**config.mk**
```make
export PLATFORM = asap7
export DESIGN_NAME = stopwatch_core_n
export DESIGN_NICKNAME = d
export VERILOG_FILES = /design/src/rtl/stopwatch_pkg.sv /design/src/rtl/stopwatch_core_n_bcd_field.sv /design/src/rtl/stopwatch_core_n.sv
export SDC_FILE = /design/constraint.sdc
export NUM_CORES = 1
export LEC_CHECK = 0
export BUFFER_PORTS_ARGS = -buffer_cell BUFx2_ASAP7_75t_R
export CAP_MARGIN = 10
export CORE_UTILIZATION = 35
export CORNER = TC
export CTS_BUF_LIST = BUFx4_ASAP7_75t_R BUFx8_ASAP7_75t_R BUFx16f_ASAP7_75t_R
export DETAILED_ROUTE_END_ITERATION = 8
export GPL_TIMING_DRIVEN = 0
export PLACE_DENSITY_LB_ADDON = 0.05
export SYNTH_ARGS = -nofsm -noshare
export SYNTH_HDL_FRONTEND = slang
export SYNTH_SLANG_ARGS = --single-unit
```
**constraint.sdc**
```tcl
# times in ps, capacitances in fF
create_clock -name clk_100mhz -period 510 [get_ports clk_100mhz]
set_clock_uncertainty 15 [all_clocks]
set_input_delay 0 -clock clk_100mhz [delete_from_list [all_inputs] [get_ports clk_100mhz]]
set_output_delay 0 -clock clk_100mhz [all_outputs]
set_load 2 [all_outputs]
```
**src/rtl/stopwatch_pkg.sv**
```systemverilog
// rtl/stopwatch_pkg.sv - shared encodings and helpers for the stopwatch core
package stopwatch_pkg;

   typedef logic [7:0] bcd2_t;

   localparam logic [1:0] ST_IDLE    = 2'd0;
   localparam logic [1:0] ST_RUN     = 2'd1;
   localparam logic [1:0] ST_ADJUST  = 2'd2;
   localparam logic [1:0] ST_EXPIRED = 2'd3;

   localparam int FIELD_MAX = 59;

   localparam logic [3:0] BCD_ZERO = 4'd0;
   localparam logic [3:0] BCD_NINE = 4'd9;

   function automatic int sel_width(input int n);
      return (n > 1) ? $clog2(n) : 1;
   endfunction

endpackage

```
**src/rtl/stopwatch_core_n_bcd_field.sv**
```systemverilog
// rtl/stopwatch_core_n_bcd_field.sv - one two-digit BCD field with wrap at MAX
module bcd_field
   import stopwatch_pkg::*;
#(
   parameter int MAX = FIELD_MAX
) (
   input  logic       clk,
   input  logic       rst_n,
   input  logic       inc,
   input  logic       dec,
   input  logic       clear,
   output bcd2_t      value,
   output logic       carry,
   output logic       borrow
);

   localparam logic [3:0] MAX_TENS = 4'(MAX / 10);
   localparam logic [3:0] MAX_ONES = 4'(MAX % 10);

   logic [3:0] tens;
   logic [3:0] ones;

   assign value  = {tens, ones};
   // Flags depend on state only, so the top can chain them without a comb loop.
   assign carry  = (tens == MAX_TENS) && (ones == MAX_ONES);
   assign borrow = (tens == BCD_ZERO) && (ones == BCD_ZERO);

   always_ff @(posedge clk or negedge rst_n) begin
      if (!rst_n) begin
         tens <= BCD_ZERO;
         ones <= BCD_ZERO;
      end else if (clear) begin
         tens <= BCD_ZERO;
         ones <= BCD_ZERO;
      end else if (inc) begin
         if (carry) begin
            tens <= BCD_ZERO;
            ones <= BCD_ZERO;
         end else if (ones == BCD_NINE) begin
            tens <= tens + 4'd1;
            ones <= BCD_ZERO;
         end else begin
            ones <= ones + 4'd1;
         end
      end else if (dec) begin
         if (borrow) begin
            tens <= MAX_TENS;
            ones <= MAX_ONES;
         end else if (ones == BCD_ZERO) begin
            tens <= tens - 4'd1;
            ones <= BCD_NINE;
         end else begin
            ones <= ones - 4'd1;
         end
      end
   end

endmodule

```
**src/rtl/stopwatch_core_n.sv**
```systemverilog
// rtl/stopwatch_core_n.sv - N-field BCD stopwatch/timer with adjust and lap freeze
module stopwatch_core_n
   import stopwatch_pkg::*;
#(
   parameter int NUM_FIELDS = 2,
   parameter int TOP_MAX    = 59,
   parameter int SEL_W      = sel_width(NUM_FIELDS)
) (
   input  logic                    clk_100mhz,
   input  logic                    rst_n,
   input  logic                    tick_cnt,
   input  logic                    tick_adj,
   input  logic                    clr,
   input  logic                    start_stop,
   input  logic                    count_down,
   input  logic                    adj_en,
   input  logic [SEL_W-1:0]        adj_sel,
   input  logic                    adj_step,
   input  logic                    adj_hold,
   input  logic                    lap,
   output logic [8*NUM_FIELDS-1:0] digits,
   output logic                    running,
   output logic                    adj_active,
   output logic                    lap_frozen,
   output logic                    expired
);

   localparam int CW = 8 * NUM_FIELDS;

   logic [1:0]            state;
   logic [1:0]            state_nxt;
   logic [CW-1:0]         count;
   logic [CW-1:0]         snapshot;
   logic                  frozen;
   logic [NUM_FIELDS-1:0] f_inc;
   logic [NUM_FIELDS-1:0] f_dec;
   logic [NUM_FIELDS-1:0] f_carry;
   logic [NUM_FIELDS-1:0] f_borrow;
   logic                  normal;
   logic                  cnt_up;
   logic                  cnt_dn;
   logic                  adj_inc;
   logic                  is_zero;
   logic                  is_one;

   assign normal  = !clr && !adj_en;
   assign cnt_up  = normal && (state == ST_RUN) && tick_cnt && !count_down;
   assign cnt_dn  = normal && (state == ST_RUN) && tick_cnt && count_down;
   assign adj_inc = !clr && adj_en && (state == ST_ADJUST) &&
                    (adj_step || (tick_adj && adj_hold));
   assign is_zero = (count == '0);
   assign is_one  = (count == CW'(1));

   // Count carries ripple through all fields; adjust hits only the selected one.
   always_comb begin
      logic up;
      logic dn;
      up    = cnt_up;
      dn    = cnt_dn;
      f_inc = '0;
      f_dec = '0;
      for (int i = 0; i < NUM_FIELDS; i++) begin
         f_inc[i] = up || (adj_inc && (int'(adj_sel) == i));
         f_dec[i] = dn;
         up       = up && f_carry[i];
         dn       = dn && f_borrow[i];
      end
   end

   for (genvar i = 0; i < NUM_FIELDS; i++) begin : g_field
      localparam int FMAX = (i == NUM_FIELDS - 1) ? TOP_MAX : FIELD_MAX;
      bcd_field #(.MAX(FMAX)) u_field (
         .clk    (clk_100mhz),
         .rst_n  (rst_n),
         .inc    (f_inc[i]),
         .dec    (f_dec[i]),
         .clear  (clr),
         .value  (count[8*i +: 8]),
         .carry  (f_carry[i]),
         .borrow (f_borrow[i])
      );
   end

   always_comb begin
      state_nxt = state;
      if (clr) begin
         state_nxt = adj_en ? ST_ADJUST : ST_IDLE;
      end else if (adj_en) begin
         state_nxt = ST_ADJUST;
      end else begin
         case (state)
            ST_IDLE:    if (start_stop && !(count_down && is_zero)) state_nxt = ST_RUN;
            ST_RUN:     if (start_stop)            state_nxt = ST_IDLE;
                        else if (cnt_dn && is_one) state_nxt = ST_EXPIRED;
            ST_ADJUST:  state_nxt = ST_IDLE;
            ST_EXPIRED: if (start_stop) state_nxt = ST_IDLE;
            default:    state_nxt = ST_IDLE;
         endcase
      end
   end

   always_ff @(posedge clk_100mhz or negedge rst_n) begin
      if (!rst_n) begin
         state    <= ST_IDLE;
         frozen   <= 1'b0;
         snapshot <= '0;
      end else begin
         state <= state_nxt;
         if (!normal) begin
            frozen <= 1'b0;
         end else if (lap) begin
            if (frozen) begin
               frozen <= 1'b0;
            end else if (state == ST_RUN) begin
               frozen   <= 1'b1;
               snapshot <= count;
            end
         end
      end
   end

   assign digits     = frozen ? snapshot : count;
   assign lap_frozen = frozen;
   assign running    = (state == ST_RUN);
   assign adj_active = (state == ST_ADJUST);
   assign expired    = (state == ST_EXPIRED);

endmodule

```
==> summary.log, run 1 <==
[route] drt wl/cell 1.92 µm
[timing] final cycle utilization of the critical path 70.8%
[yosys] post-synthesis average cell area 0.128 µm²
[clocking] clock tree from TritonCTS done
[yosys] Main synth FF type DFFASRHQNx1
[yosys] post-synth top area share 34.0%
[timing] Setup TNS Final 0 ps
[setup_path] CP max stage cell DFFASRHQNx1
[setup_path] kind of cell with the highest combined delay on the critical path simple AND/OR/NAND/NOR gates
[clocking] Resize count post-CTS 0
[yosys] most common cell in the synthesized netlist NAND2x1
[power_and_ir_drop] Comb pwr share 43.0%
[yosys] Synth cell types 37
[setup_path] critical path's most frequent cell BUFx2
[route] First DRT Iteration DRCs 90
[timing] Worst Tran Pin Value 168 ps
[power_and_ir_drop] switching portion of total power 36.8%
[power_and_ir_drop] IR Drop Worst-Case VDD 1.59 mV
[placed_design] DP Wirelength 650 µm
[setup_path] Critical Path Sink Type flop
[power_and_ir_drop] net switching power 0.100 mW
[timing] highest attainable clock frequency 2770 MHz
[finish] fraction of final layout cells with drive strength greater than 1 37.3%
[placed_design] Port Buffers 31
[yosys] combined area of all synthesized cells 39.0 µm²
[route] total vias in the final route 3129
[die] total die area 158 µm²
[finish] final non-filler cell area 47.0 µm²
[finish] Final nets 406
[die] Core Rows 38
[yosys] register area share after synthesis 34.0%
[placed_design] Placement Setup Slack 153 ps
[clocking] clk root buf BUFx4
[yosys] library cell with the largest summed area after synthesis DFFASRHQNx1
[clocking] H-tree depth reported by CTS 2
[yosys] Yosys reg bits 35
[placed_design] Cell Area, Placed 45.0 µm²
[grt] Overflow after GRT 0
[timing] number of endpoints with negative hold slack in the final report 0
[power_and_ir_drop] portion of total power attributed to sequential cells 37.6%
[job] count of maximum capacitance violations 0
[yosys] number of instances in the synthesized netlist 305
[run_status] result of the run complete, no violations
[setup_path] CP Launch Type flop
[power_and_ir_drop] power density cells 5800 mW/mm²
[power_and_ir_drop] standby leakage power 37.9 nW
[clocking] cts bufs inserted 5
[timing] crit path time final 361 ps
[timing] RSZ-0062 raised after global routing false
[yosys] most area-consuming cells after synthesis DFFASRHQNx1, NAND2x1, OA21x2
[finish] Layout Area Growth over Synthesis 20.4%
[setup_path] data arrival at the endpoint of the critical path 385 ps
[route] count of unresolved DRC violations after routing 0
[yosys] number of warnings issued by yosys 1
[timing] count of pins over their slew limit 0
[grt] via count of the first global-routing pass 2910
[route] first drt pass iteration count 4
[clocking] count of clock tree sinks 35
[power_and_ir_drop] Int Power 0.172 mW
[die] Starting Density 36.1%
[clocking] number of buffers inserted to repair setup after CTS 0
[clocking] clock network latency to the later pin of the worst-skew pair 56 ps
[route] Routed Wire Length 904 µm
[clocking] register clock-pin slew on the reported worst setup and hold paths 23 ps
[setup_path] critical path class reg -> reg
[route] number of nets still failing antenna checks after routing 0
[clocking] maximum buffer depth of the clock tree 2
[yosys] list of most frequent post-synthesis cells NAND2x1, OA21x2, DFFASRHQNx1
[route] via-per-instance ratio 6.66
[power_and_ir_drop] Clock power frac 19.4%
[yosys] fraction of synthesis flops using an asynchronous set or reset pin 100%
[clocking] number of buffers added to fix hold violations after cts 17
[setup_path] Crit path required time 534 ps
[die] number of top-level design ports 32
[setup_path] cell breakdown of the critical path BUFx6f -> AND4x2 -> AND3x1 -> AND4x1 -> AOI211x1 -> OR5x1 -> BUFx2 -> NAND2x1 -> BUFx2
[grt] wire length of the first global-routing pass 1450 µm
[die] die boundary height 12.6 µm
[die] Die Width 12.6 µm
[setup_path] stage delay of the slowest cell on the critical path 61 ps
[timing] count of final setup violators 0
[setup_path] buffer and inverter count on the worst path 3
[placed_design] final weighted congestion in routability-driven placement 0.538
[setup_path] Max Fanout on Critical Path 10
[finish] diodes inserted 0
[grt] overall fraction of global-route tracks in use 7.03%
[timing] setup slack of the critical path after layout 149 ps
[timing] worst slew margin relative to its limit 47.5%
[grt] pin count of the biggest net entering global routing 36
[worst_hold_path] Tightest Hold Check Type in -> async
[die] Placeable Area 108 µm²
cells in the final DEF (no fill, tap or decap), types with 2 or more instances in the layout:
master,n
AOI21x1,8
OR5x1,2
DFFASRHQNx1,35
AOI211x1,3
TIEHIx1,35
OA211x2,7
AO221x1,6
BUFx4,5
BUFx6f,2
OA21x2,39
AO22x1,4
AND4x1,10
NOR2x1,10
OR4x1,8
OR2x2,3
BUFx3,4
XOR2x2,2
AO21x1,17
AND5x1,5
OR3x1,11
AND2x2,9
AO32x1,4
AND4x2,3
BUFx2,60
INVx1,25
AND3x1,11
XNOR2x2,2
OAI21x1,5
INVx2,4
NAND2x1,46
sequential cells by signal, summed over array words and instances (netlist names):
| signal | count |
|---|---|
| state | 2 |
| snapshot | 16 |
| g_field.u_field.tens | 8 |
| lap_frozen | 1 |
| g_field.u_field.ones | 8 |
path summary, 6_finish.rpt:
kind,startpoint,to,slack [ps],cells past startpoint
max,g_field[1].u_field.ones[0],state[0],149,9
min,rst_n,g_field[1].u_field.tens[0],0.7,4
max reg2reg,g_field[1].u_field.ones[0],state[0],149,9
min reg2reg,snapshot[3],snapshot[3],56,2
max in group asynchronous,rst_n,g_field[0].u_field.tens[2],439,4
min in group clk_100mhz,adj_en,snapshot[15],7,5
per-layer routing:
metal	track usage, %	vias up	share of wire (%)	wire (µm)
M7	0	-	0	0
M6	0	0	0	0
M5	2.06	0	2.0	18
M4	1.36	20	6.0	54
M3	13.1	118	47	425
M2	17.9	1764	45	406
M1	-	1227	-	-
metrics by stage:
step | instances | util [%] | hold WS, ps | total power, mW
finish | 470 | 43.5 | 0.732 | 0.273
global route | 470 | 43.5 | 4.02 | 0.284
CTS | 470 | 43.5 | 2.09 | 0.274
detailed placement | 446 | 41.7 | 19.6 | 0.220
global placement | 446 | 41.7 | 19.7 | 0.219
floorplan | 339 | - | -36.2 | 0.199
area by class of cell:
type	count	area [µm²]
clock buffer	6	0.685
timing repair buffer	48	3.50
tie	35	1.53
clock inverter	1	0.0583
inverter	29	1.34
buffer	19	1.63
multi-input combinational	221	22.8
tap	76	2.22
sequential	35	13.3
fill	635	61.0
power groups by stage:
| stage | sequential [mW] | combinational [mW] | clock [mW] |
|---|---|---|---|
| 4_1_cts | 0.103 | 0.118 | 0.0541 |
| 6_report | 0.103 | 0.117 | 0.0530 |
| 3_3_place_gp | 0.104 | 0.115 | 0 |
| 2_1_floorplan | 0.103 | 0.0960 | 0 |
| 3_5_place_dp | 0.105 | 0.115 | 0 |
| 5_1_grt | 0.104 | 0.123 | 0.0568 |
worst reg2reg max path, stage delays in order, from the launching register on:
cell	delay [ps]
DFFASRHQNx1	61
BUFx6f	24
AND4x2	47
AND3x1	37
AND4x1	35
AOI211x1	22
OR5x1	53
BUFx2	21
NAND2x1	10
BUFx2	19
cells by family after synthesis:
family                    after synthesis  synth area share, %
and+or+nand+nor                       122                 29.8
other                                   1                0.112
AOI/OAI and AO/OA                      95                 26.9
DFF                                    35                 34.0
buffers and inverters                  48                 7.62
xor gates and xnor gates                4                 1.64
No activity file was read; power rests on OpenSTA's default activity.
==> inputs of run 2 (changes only) <==
- clock period: 510 -> 310 ps (I/O delays scaled with it)
==> summary.log, run 2 (synthesized netlist as in run 1, its figures left out) <==
[timing] count of final setup violators 6 [was 0]
[finish] largest registers snapshot (16), g_field.u_field.ones (8), g_field.u_field.tens (8) [unchanged]
[setup_path] critical path class reg -> reg [unchanged]
[timing] RSZ-0062 raised after global routing true [was false]
[placed_design] final weighted congestion in routability-driven placement 0.533 [was 0.538]
[finish] Top reg by flops snapshot [unchanged]
[clocking] clock tree from TritonCTS done [unchanged]
[route] via-per-instance ratio 6.76 [was 6.66]
[setup_path] cell breakdown of the critical path INVx2 -> AND5x2 -> AO32x1 -> BUFx6f -> AOI221x1 -> OR4x1 -> OAI21x1 [was BUFx6f -> AND4x2 -> AND3x1 -> AND4x1 -> AOI211x1 -> OR5x1 -> BUFx2 -> NAND2x1 -> BUFx2]
[die] die boundary height 12.6 µm [unchanged]
[placed_design] DP Wirelength 649 µm [was 650 µm]
[placed_design] Port Buffers 31 [unchanged]
[placed_design] Cell Area, Placed 45.0 µm² [unchanged]
[timing] final cycle utilization of the critical path 102% [was 70.8%]
[finish] diodes inserted 0 [unchanged]
[finish] Layout Area Growth over Synthesis 26.3% [was 20.4%]
[worst_hold_path] Tightest Hold Check Type in -> async [unchanged]
[die] number of top-level design ports 32 [unchanged]
[clocking] H-tree depth reported by CTS 2 [unchanged]
[route] first drt pass iteration count 4 [unchanged]
[clocking] cts bufs inserted 5 [unchanged]
[timing] crit path time final 316 ps [was 361 ps]
[clocking] maximum buffer depth of the clock tree 2 [unchanged]
[grt] Overflow after GRT 0 [unchanged]
[die] Core Rows 38 [unchanged]
[run_status] result of the run finished, violations left [was complete, no violations]
[finish] most common cell after layout, fill and taps aside BUFx2 [unchanged]
[setup_path] CP Launch Type flop [unchanged]
[grt] overall fraction of global-route tracks in use 7.25% [was 7.03%]
[clocking] clock network latency to the later pin of the worst-skew pair 56 ps [about the same]
[grt] via count of the first global-routing pass 2996 [was 2910]
[grt] pin count of the biggest net entering global routing 36 [unchanged]
[timing] count of pins over their slew limit 0 [unchanged]
[finish] Final nets 425 [was 406]
[die] Starting Density 36.1% [unchanged]
[clocking] register clock-pin slew on the reported worst setup and hold paths 22 ps [was 23 ps]
[route] drt wl/cell 1.91 µm [was 1.92 µm]
[job] count of maximum capacitance violations 0 [unchanged]
[setup_path] Max Fanout on Critical Path 8 [was 10]
[clocking] count of clock tree sinks 35 [unchanged]
[finish] flip-flop count of the largest register, all copies and words added 16 [unchanged]
[clocking] clk root buf BUFx4 [unchanged]
[placed_design] Placement Setup Slack -43.6 ps [was 153 ps]
[power_and_ir_drop] standby leakage power 42.4 nW [was 37.9 nW]
[setup_path] Crit path required time 333 ps [was 534 ps]
[setup_path] Critical Path Sink Type flop [unchanged]
[route] Routed Wire Length 933 µm [was 904 µm]
[timing] Worst Tran Pin Value 165 ps [was 168 ps]
[finish] fraction of final layout cells with drive strength greater than 1 41.4% [was 37.3%]
[run_status] violated checks negative setup slack
[route] number of nets still failing antenna checks after routing 0 [unchanged]
[power_and_ir_drop] IR Drop Worst-Case VDD 2.88 mV [was 1.59 mV]
[finish] Finished Core Util 45.7% [was 43.5%]
[route] count of unresolved DRC violations after routing 0 [unchanged]
[setup_path] stage delay of the slowest cell on the critical path 77 ps [was 61 ps]
[power_and_ir_drop] post-layout total power 0.462 mW [was 0.273 mW]
[timing] highest attainable clock frequency 3160 MHz [was 2770 MHz]
[timing] worst hold-check slack 2.07 ps [was 0.732 ps]
[timing] setup slack of the critical path after layout -6.41 ps [was 149 ps]
[finish] most frequent cells in the layout BUFx2, NAND2x1, OA21x2 [unchanged]
[die] Die Width 12.6 µm [unchanged]
[setup_path] CP max stage cell DFFASRHQNx1 [unchanged]
[power_and_ir_drop] power density cells 9380 mW/mm² [was 5800 mW/mm²]
[route] First DRT Iteration DRCs 72 [was 90]
[timing] worst slew margin relative to its limit 48.5% [was 47.5%]
[grt] wire length of the first global-routing pass 1520 µm [was 1450 µm]
[setup_path] data arrival at the endpoint of the critical path 340 ps [was 385 ps]
[timing] number of endpoints with negative hold slack in the final report 0 [unchanged]
[die] Placeable Area 108 µm² [unchanged]
[die] total die area 158 µm² [unchanged]
[route] total vias in the final route 3304 [was 3129]
[finish] final non-filler cell area 49.3 µm² [was 47.0 µm²]
run 2: timing repair:
| item | CTS | global route |
|---|---|---|
| hold buffers | 14 | 0 |
| cloned | 0 | 0 |
| resized for setup | 8 | 5 |
| setup endpoints to repair | 28 | 25 |
| endpoints found under the hold margin | 44 | 0 |
| pin swaps | 7 | 18 |
| setup buffers | 16 | 6 |
run 2: layer usage:
layer	up-vias	global-route usage, %	wire length [µm]	part of all wire, %
M3	155	14.1	446	48
M4	15	1.85	64	6.9
M2	1869	17.9	408	44
M5	0	1.48	13	1.4
M6	0	0	0	0
M1	1265	-	-	-
M7	-	0	0	0
run 2: through the flow:
stage	std cells	TNS [ps]
floorplan	339	-49.8
global placement	446	-545
detailed placement	446	-512
CTS	483	-18.0
global route	489	-72.3
finish	489	-24.4
run 2: where the power goes:
part           leakage [nW]  switching [mW]  total, mW  internal, mW
clock network         0.887          0.0461     0.0869        0.0408
logic                  35.6          0.0980      0.208         0.110
registers              5.97          0.0250      0.168         0.143
total                  42.4           0.169      0.462         0.293
run 2: worst paths after layout:
path	start	end	slack, ps	cells past startpoint
max	state[1]	g_field[1].u_field.tens[1]	-6	7
max reg2reg	state[1]	g_field[1].u_field.tens[1]	-6	7
min in group clk_100mhz	adj_en	snapshot[14]	4	5
min	rst_n	g_field[1].u_field.tens[0]	2	4
max in group asynchronous	rst_n	g_field[0].u_field.ones[1]	241	4
min reg2reg	snapshot[11]	snapshot[11]	56	2
run 2: area by class of cell:
| type | instances | area, µm² |
|---|---|---|
| buffer | 19 | 1.81 |
| fill | 619 | 58.7 |
| timing repair buffer | 67 | 5.26 |
| sequential | 35 | 13.3 |
| tap | 76 | 2.22 |
| inverter | 29 | 1.36 |
| clock inverter | 1 | 0.0583 |
| multi-input combinational | 221 | 23.1 |
| tie | 35 | 1.53 |
| clock buffer | 6 | 0.685 |
run 2: worst max-delay path: cells and delay by family (launching register included):
| kind | cells | cell delay [ps] |
|---|---|---|
| simple gates | 2 | 86 |
| compound gates | 3 | 78 |
| flops | 1 | 77 |
| buf+inv | 2 | 40 |
==> inputs of run 3 (changes only) <==
- ABC_AREA: unset -> 1
- CORE_ASPECT_RATIO: unset -> 0.9
==> summary.log, run 3 <==
[run_status] result of the run complete, no violations [was finished, violations left]
[setup_path] kind of cell with the highest combined delay on the critical path flip-flops [was simple AND/OR/NAND/NOR gates]
[power_and_ir_drop] IR Drop Worst-Case VDD 2.87 mV [was 2.88 mV]
[setup_path] WP depth 10 [was 7]
[timing] setup slack of the critical path after layout 6.89 ps [was -6.41 ps]
[yosys] register area share after synthesis 31.4% [was 34.0%]
[timing] final cycle utilization of the critical path 97.8% [was 102%]
[clocking] register clock-pin slew on the reported worst setup and hold paths 25 ps [was 22 ps]
[route] drt wl/cell 1.77 µm [was 1.91 µm]
[setup_path] stage delay of the slowest cell on the critical path 75 ps [was 77 ps]
[yosys] post-synthesis average cell area 0.126 µm² [was 0.128 µm²]
[route] total vias in the final route 3200 [was 3304]
[clocking] clock network latency to the later pin of the worst-skew pair 58 ps [was 56 ps]
[yosys] most area-consuming cells after synthesis DFFASRHQNx1, NOR2x1, OAI21x1 [was DFFASRHQNx1, NAND2x1, OA21x2]
[timing] number of endpoints with negative hold slack in the final report 0 [unchanged]
[timing] worst slew margin relative to its limit 48.3% [was 48.5%]
[clocking] H-tree depth reported by CTS 2 [unchanged]
[clocking] maximum buffer depth of the clock tree 2 [unchanged]
[die] Die Width 13.6 µm [was 12.6 µm]
[die] number of top-level design ports 32 [unchanged]
[route] first drt pass iteration count 3 [was 4]
[die] total die area 169 µm² [was 158 µm²]
[finish] non-filler cells in the finished layout 531 [was 489]
[die] Placeable Area 119 µm² [was 108 µm²]
[yosys] Synth cell types 32 [was 37]
[timing] count of pins over their slew limit 0 [unchanged]
[setup_path] Critical Path Sink Type flop [unchanged]
[timing] count of final setup violators 0 [was 6]
[finish] Top reg by flops snapshot [unchanged]
[clocking] count of clock tree sinks 35 [unchanged]
[die] Core Rows 38 [unchanged]
[yosys] most common cell in the synthesized netlist NOR2x1 [was NAND2x1]
[finish] flip-flop count of the largest register, all copies and words added 16 [unchanged]
[setup_path] CP Launch Type flop [unchanged]
[yosys] combined area of all synthesized cells 42.3 µm² [was 39.0 µm²]
[setup_path] data arrival at the endpoint of the critical path 328 ps [was 340 ps]
[clocking] clk root buf BUFx4 [unchanged]
[clocking] cts bufs inserted 5 [unchanged]
[finish] most frequent cells in the layout BUFx2, NOR2x1, AO21x1 [was BUFx2, NAND2x1, OA21x2]
[setup_path] critical path's most frequent cell OAI21x1
[timing] RSZ-0062 raised after global routing true [unchanged]
[route] Max Used Layer M5 [unchanged]
[yosys] post-synth top area share 31.4% [was 34.0%]
[route] count of unresolved DRC violations after routing 0 [unchanged]
[timing] Worst Tran Pin Value 166 ps [was 165 ps]
[finish] largest registers snapshot (16), g_field.u_field.ones (8), g_field.u_field.tens (8) [unchanged]
[yosys] number of instances in the synthesized netlist 336 [was 305]
[timing] crit path time final 303 ps [was 316 ps]
[finish] diodes inserted 0 [unchanged]
[timing] highest attainable clock frequency 3300 MHz [was 3160 MHz]
[job] count of maximum capacitance violations 0 [unchanged]
[yosys] Main synth FF type DFFASRHQNx1 [unchanged]
[setup_path] CP max stage cell DFFASRHQNx1 [unchanged]
[route] First DRT Iteration DRCs 47 [was 72]
[yosys] library cell with the largest summed area after synthesis DFFASRHQNx1 [unchanged]
[yosys] number of warnings issued by yosys 1 [unchanged]
[placed_design] Port Buffers 30 [was 31]
[grt] via count of the first global-routing pass 3082 [was 2996]
[grt] pin count of the biggest net entering global routing 36 [unchanged]
[grt] overall fraction of global-route tracks in use 7.31% [was 7.25%]
[route] WL M4 47 µm [was 64 µm]
[setup_path] critical path class reg -> reg [unchanged]
[finish] Final nets 466 [was 425]
[yosys] list of most frequent post-synthesis cells NOR2x1, AO21x1, DFFASRHQNx1 [was NAND2x1, OA21x2, DFFASRHQNx1]
[finish] Layout Area Growth over Synthesis 26.3% [about the same]
[placed_design] placed cells 476 [was 446]
[die] die boundary height 12.4 µm [was 12.6 µm]
[placed_design] final weighted congestion in routability-driven placement 0.525 [was 0.533]
[finish] fraction of final layout cells with drive strength greater than 1 36.7% [was 41.4%]
[placed_design] Placement Setup Slack -34.3 ps [was -43.6 ps]
[power_and_ir_drop] standby leakage power 44.0 nW [was 42.4 nW]
[worst_hold_path] Tightest Hold Check Type in -> async [unchanged]
[grt] Overflow after GRT 0 [unchanged]
[power_and_ir_drop] power density cells 11500 mW/mm² [was 9380 mW/mm²]
[setup_path] Crit path required time 335 ps [was 333 ps]
[die] Starting Density 35.7% [was 36.1%]
[route] post-route M2 wirelength 403 µm [was 408 µm]
[grt] wire length of the first global-routing pass 1510 µm [was 1520 µm]
[setup_path] buffer and inverter count on the worst path 3 [was 2]
[route] number of nets still failing antenna checks after routing 0 [unchanged]
[setup_path] Max Fanout on Critical Path 4 [was 8]
[setup_path] cell breakdown of the critical path NAND2x1 -> INVx1 -> NAND2x2 -> INVx2 -> NAND2x1 -> OAI21x1 -> AOI21x1 -> BUFx3 -> OAI21x1 -> OAI21x1 [was INVx2 -> AND5x2 -> AO32x1 -> BUFx6f -> AOI221x1 -> OR4x1 -> OAI21x1]
[clocking] clock tree from TritonCTS done [unchanged]
[route] via-per-instance ratio 6.03 [was 6.76]
[route] WL M3 458 µm [was 446 µm]
[yosys] fraction of synthesis flops using an asynchronous set or reset pin 100% [unchanged]
[yosys] Yosys reg bits 35 [unchanged]
[placed_design] DP Wirelength 679 µm [was 649 µm]
[route] Routed Wire Length 942 µm [was 933 µm]
[setup_path] cell depth of the worst flop-to-flop path 10 [was 7]
[run 3: cell types whose count changed in the layout (fill, tap and decap cells not counted), moves of 8 or more]
cell,change
NOR2x1,+48
OA21x2,-35
OAI21x1,+28
AO21x1,+27
NAND2x1,-22
AND2x2,+10
OR3x1,-10
NAND2x2,+9
AND4x1,-8
INVx2,+8
[run 3: report_power, final]
group | leakage [nW] | switching (mW) | internal, mW | total, mW
registers | 6.00 | 0.0331 | 0.156 | 0.189
logic | 37.2 | 0.182 | 0.158 | 0.340
clock network | 0.853 | 0.0541 | 0.0334 | 0.0875
[run 3: per-layer routing]
layer / track usage, % / vias to the layer above
M1: - / 1279
M2: 17.5 / 1781
M3: 14.2 / 111
M4: 1.56 / 29
M5: 2.53 / 0
M6: 0 / 0
M7: 0 / -
[run 3: kinds of logic (layout without fill, tap and decap cells)]
group           after synthesis  in the layout  synth area share (%)
buf+inv                      53            138                  8.10
other cells                   1             35                 0.103
simple gates                141            141                  33.0
compound gates               97             97                  24.1
xor+xnor                      9              9                  3.41
flops                        35             35                  31.4
[run 3: worst paths after layout]
check / from / end / slack [ps]
setup reg to reg: g_field[0].u_field.ones[0] / g_field[1].u_field.tens[1] / 7
setup / recovery: g_field[0].u_field.ones[0] / g_field[1].u_field.tens[1] / 7
min in group clk_100mhz: count_down / state[0] / 5
hold reg to reg: g_field[1].u_field.ones[0] / g_field[1].u_field.ones[0] / 58
hold / removal: rst_n / g_field[0].u_field.ones[2] / 1
max in group asynchronous: rst_n / g_field[1].u_field.ones[0] / 243
[run 3: cell type report]
type / count / area [µm²]
timing repair buffer: 78 / 6.33
tie: 35 / 1.53
buffer: 11 / 1.25
inverter: 41 / 2.10
clock buffer: 5 / 0.510
multi-input combinational: 247 / 26.0
fill: 702 / 65.1
clock inverter: 3 / 0.233
tap: 76 / 2.22
sequential: 35 / 13.3
[run 3: tightest hold or removal path, cell delays in order]
cell and delay, ps:
BUFx2 13, BUFx2 16, BUFx2 16, BUFx2 72
[run 3: timing repair]
action | in CTS | in global routing
resized for setup | 2 | 4
endpoints found under the hold margin | 54 | 0
pin swaps | 5 | 5
cloned | 1 | 0
hold buffers | 19 | 0
setup buffers | 15 | 13
endpoints found under the setup margin | 27 | 16
[run 3: metrics by stage]
stage | utilization [%] | power (mW) | hold WS [ps] | setup TNS [ps] | cell area, µm²
after detailed placement | 40.9 | 0.518 | 21.1 | -394 | 48.4
after floorplan | - | 0.465 | -36.2 | -24.0 | 44.0
final | 45.1 | 0.616 | 1.33 | 0 | 53.4
after global routing | 45.1 | 0.646 | 4.62 | -3.47 | 53.4
after CTS | 44.1 | 0.619 | 2.04 | 0 | 52.3
after global placement | 40.9 | 0.516 | 21.1 | -390 | 48.4
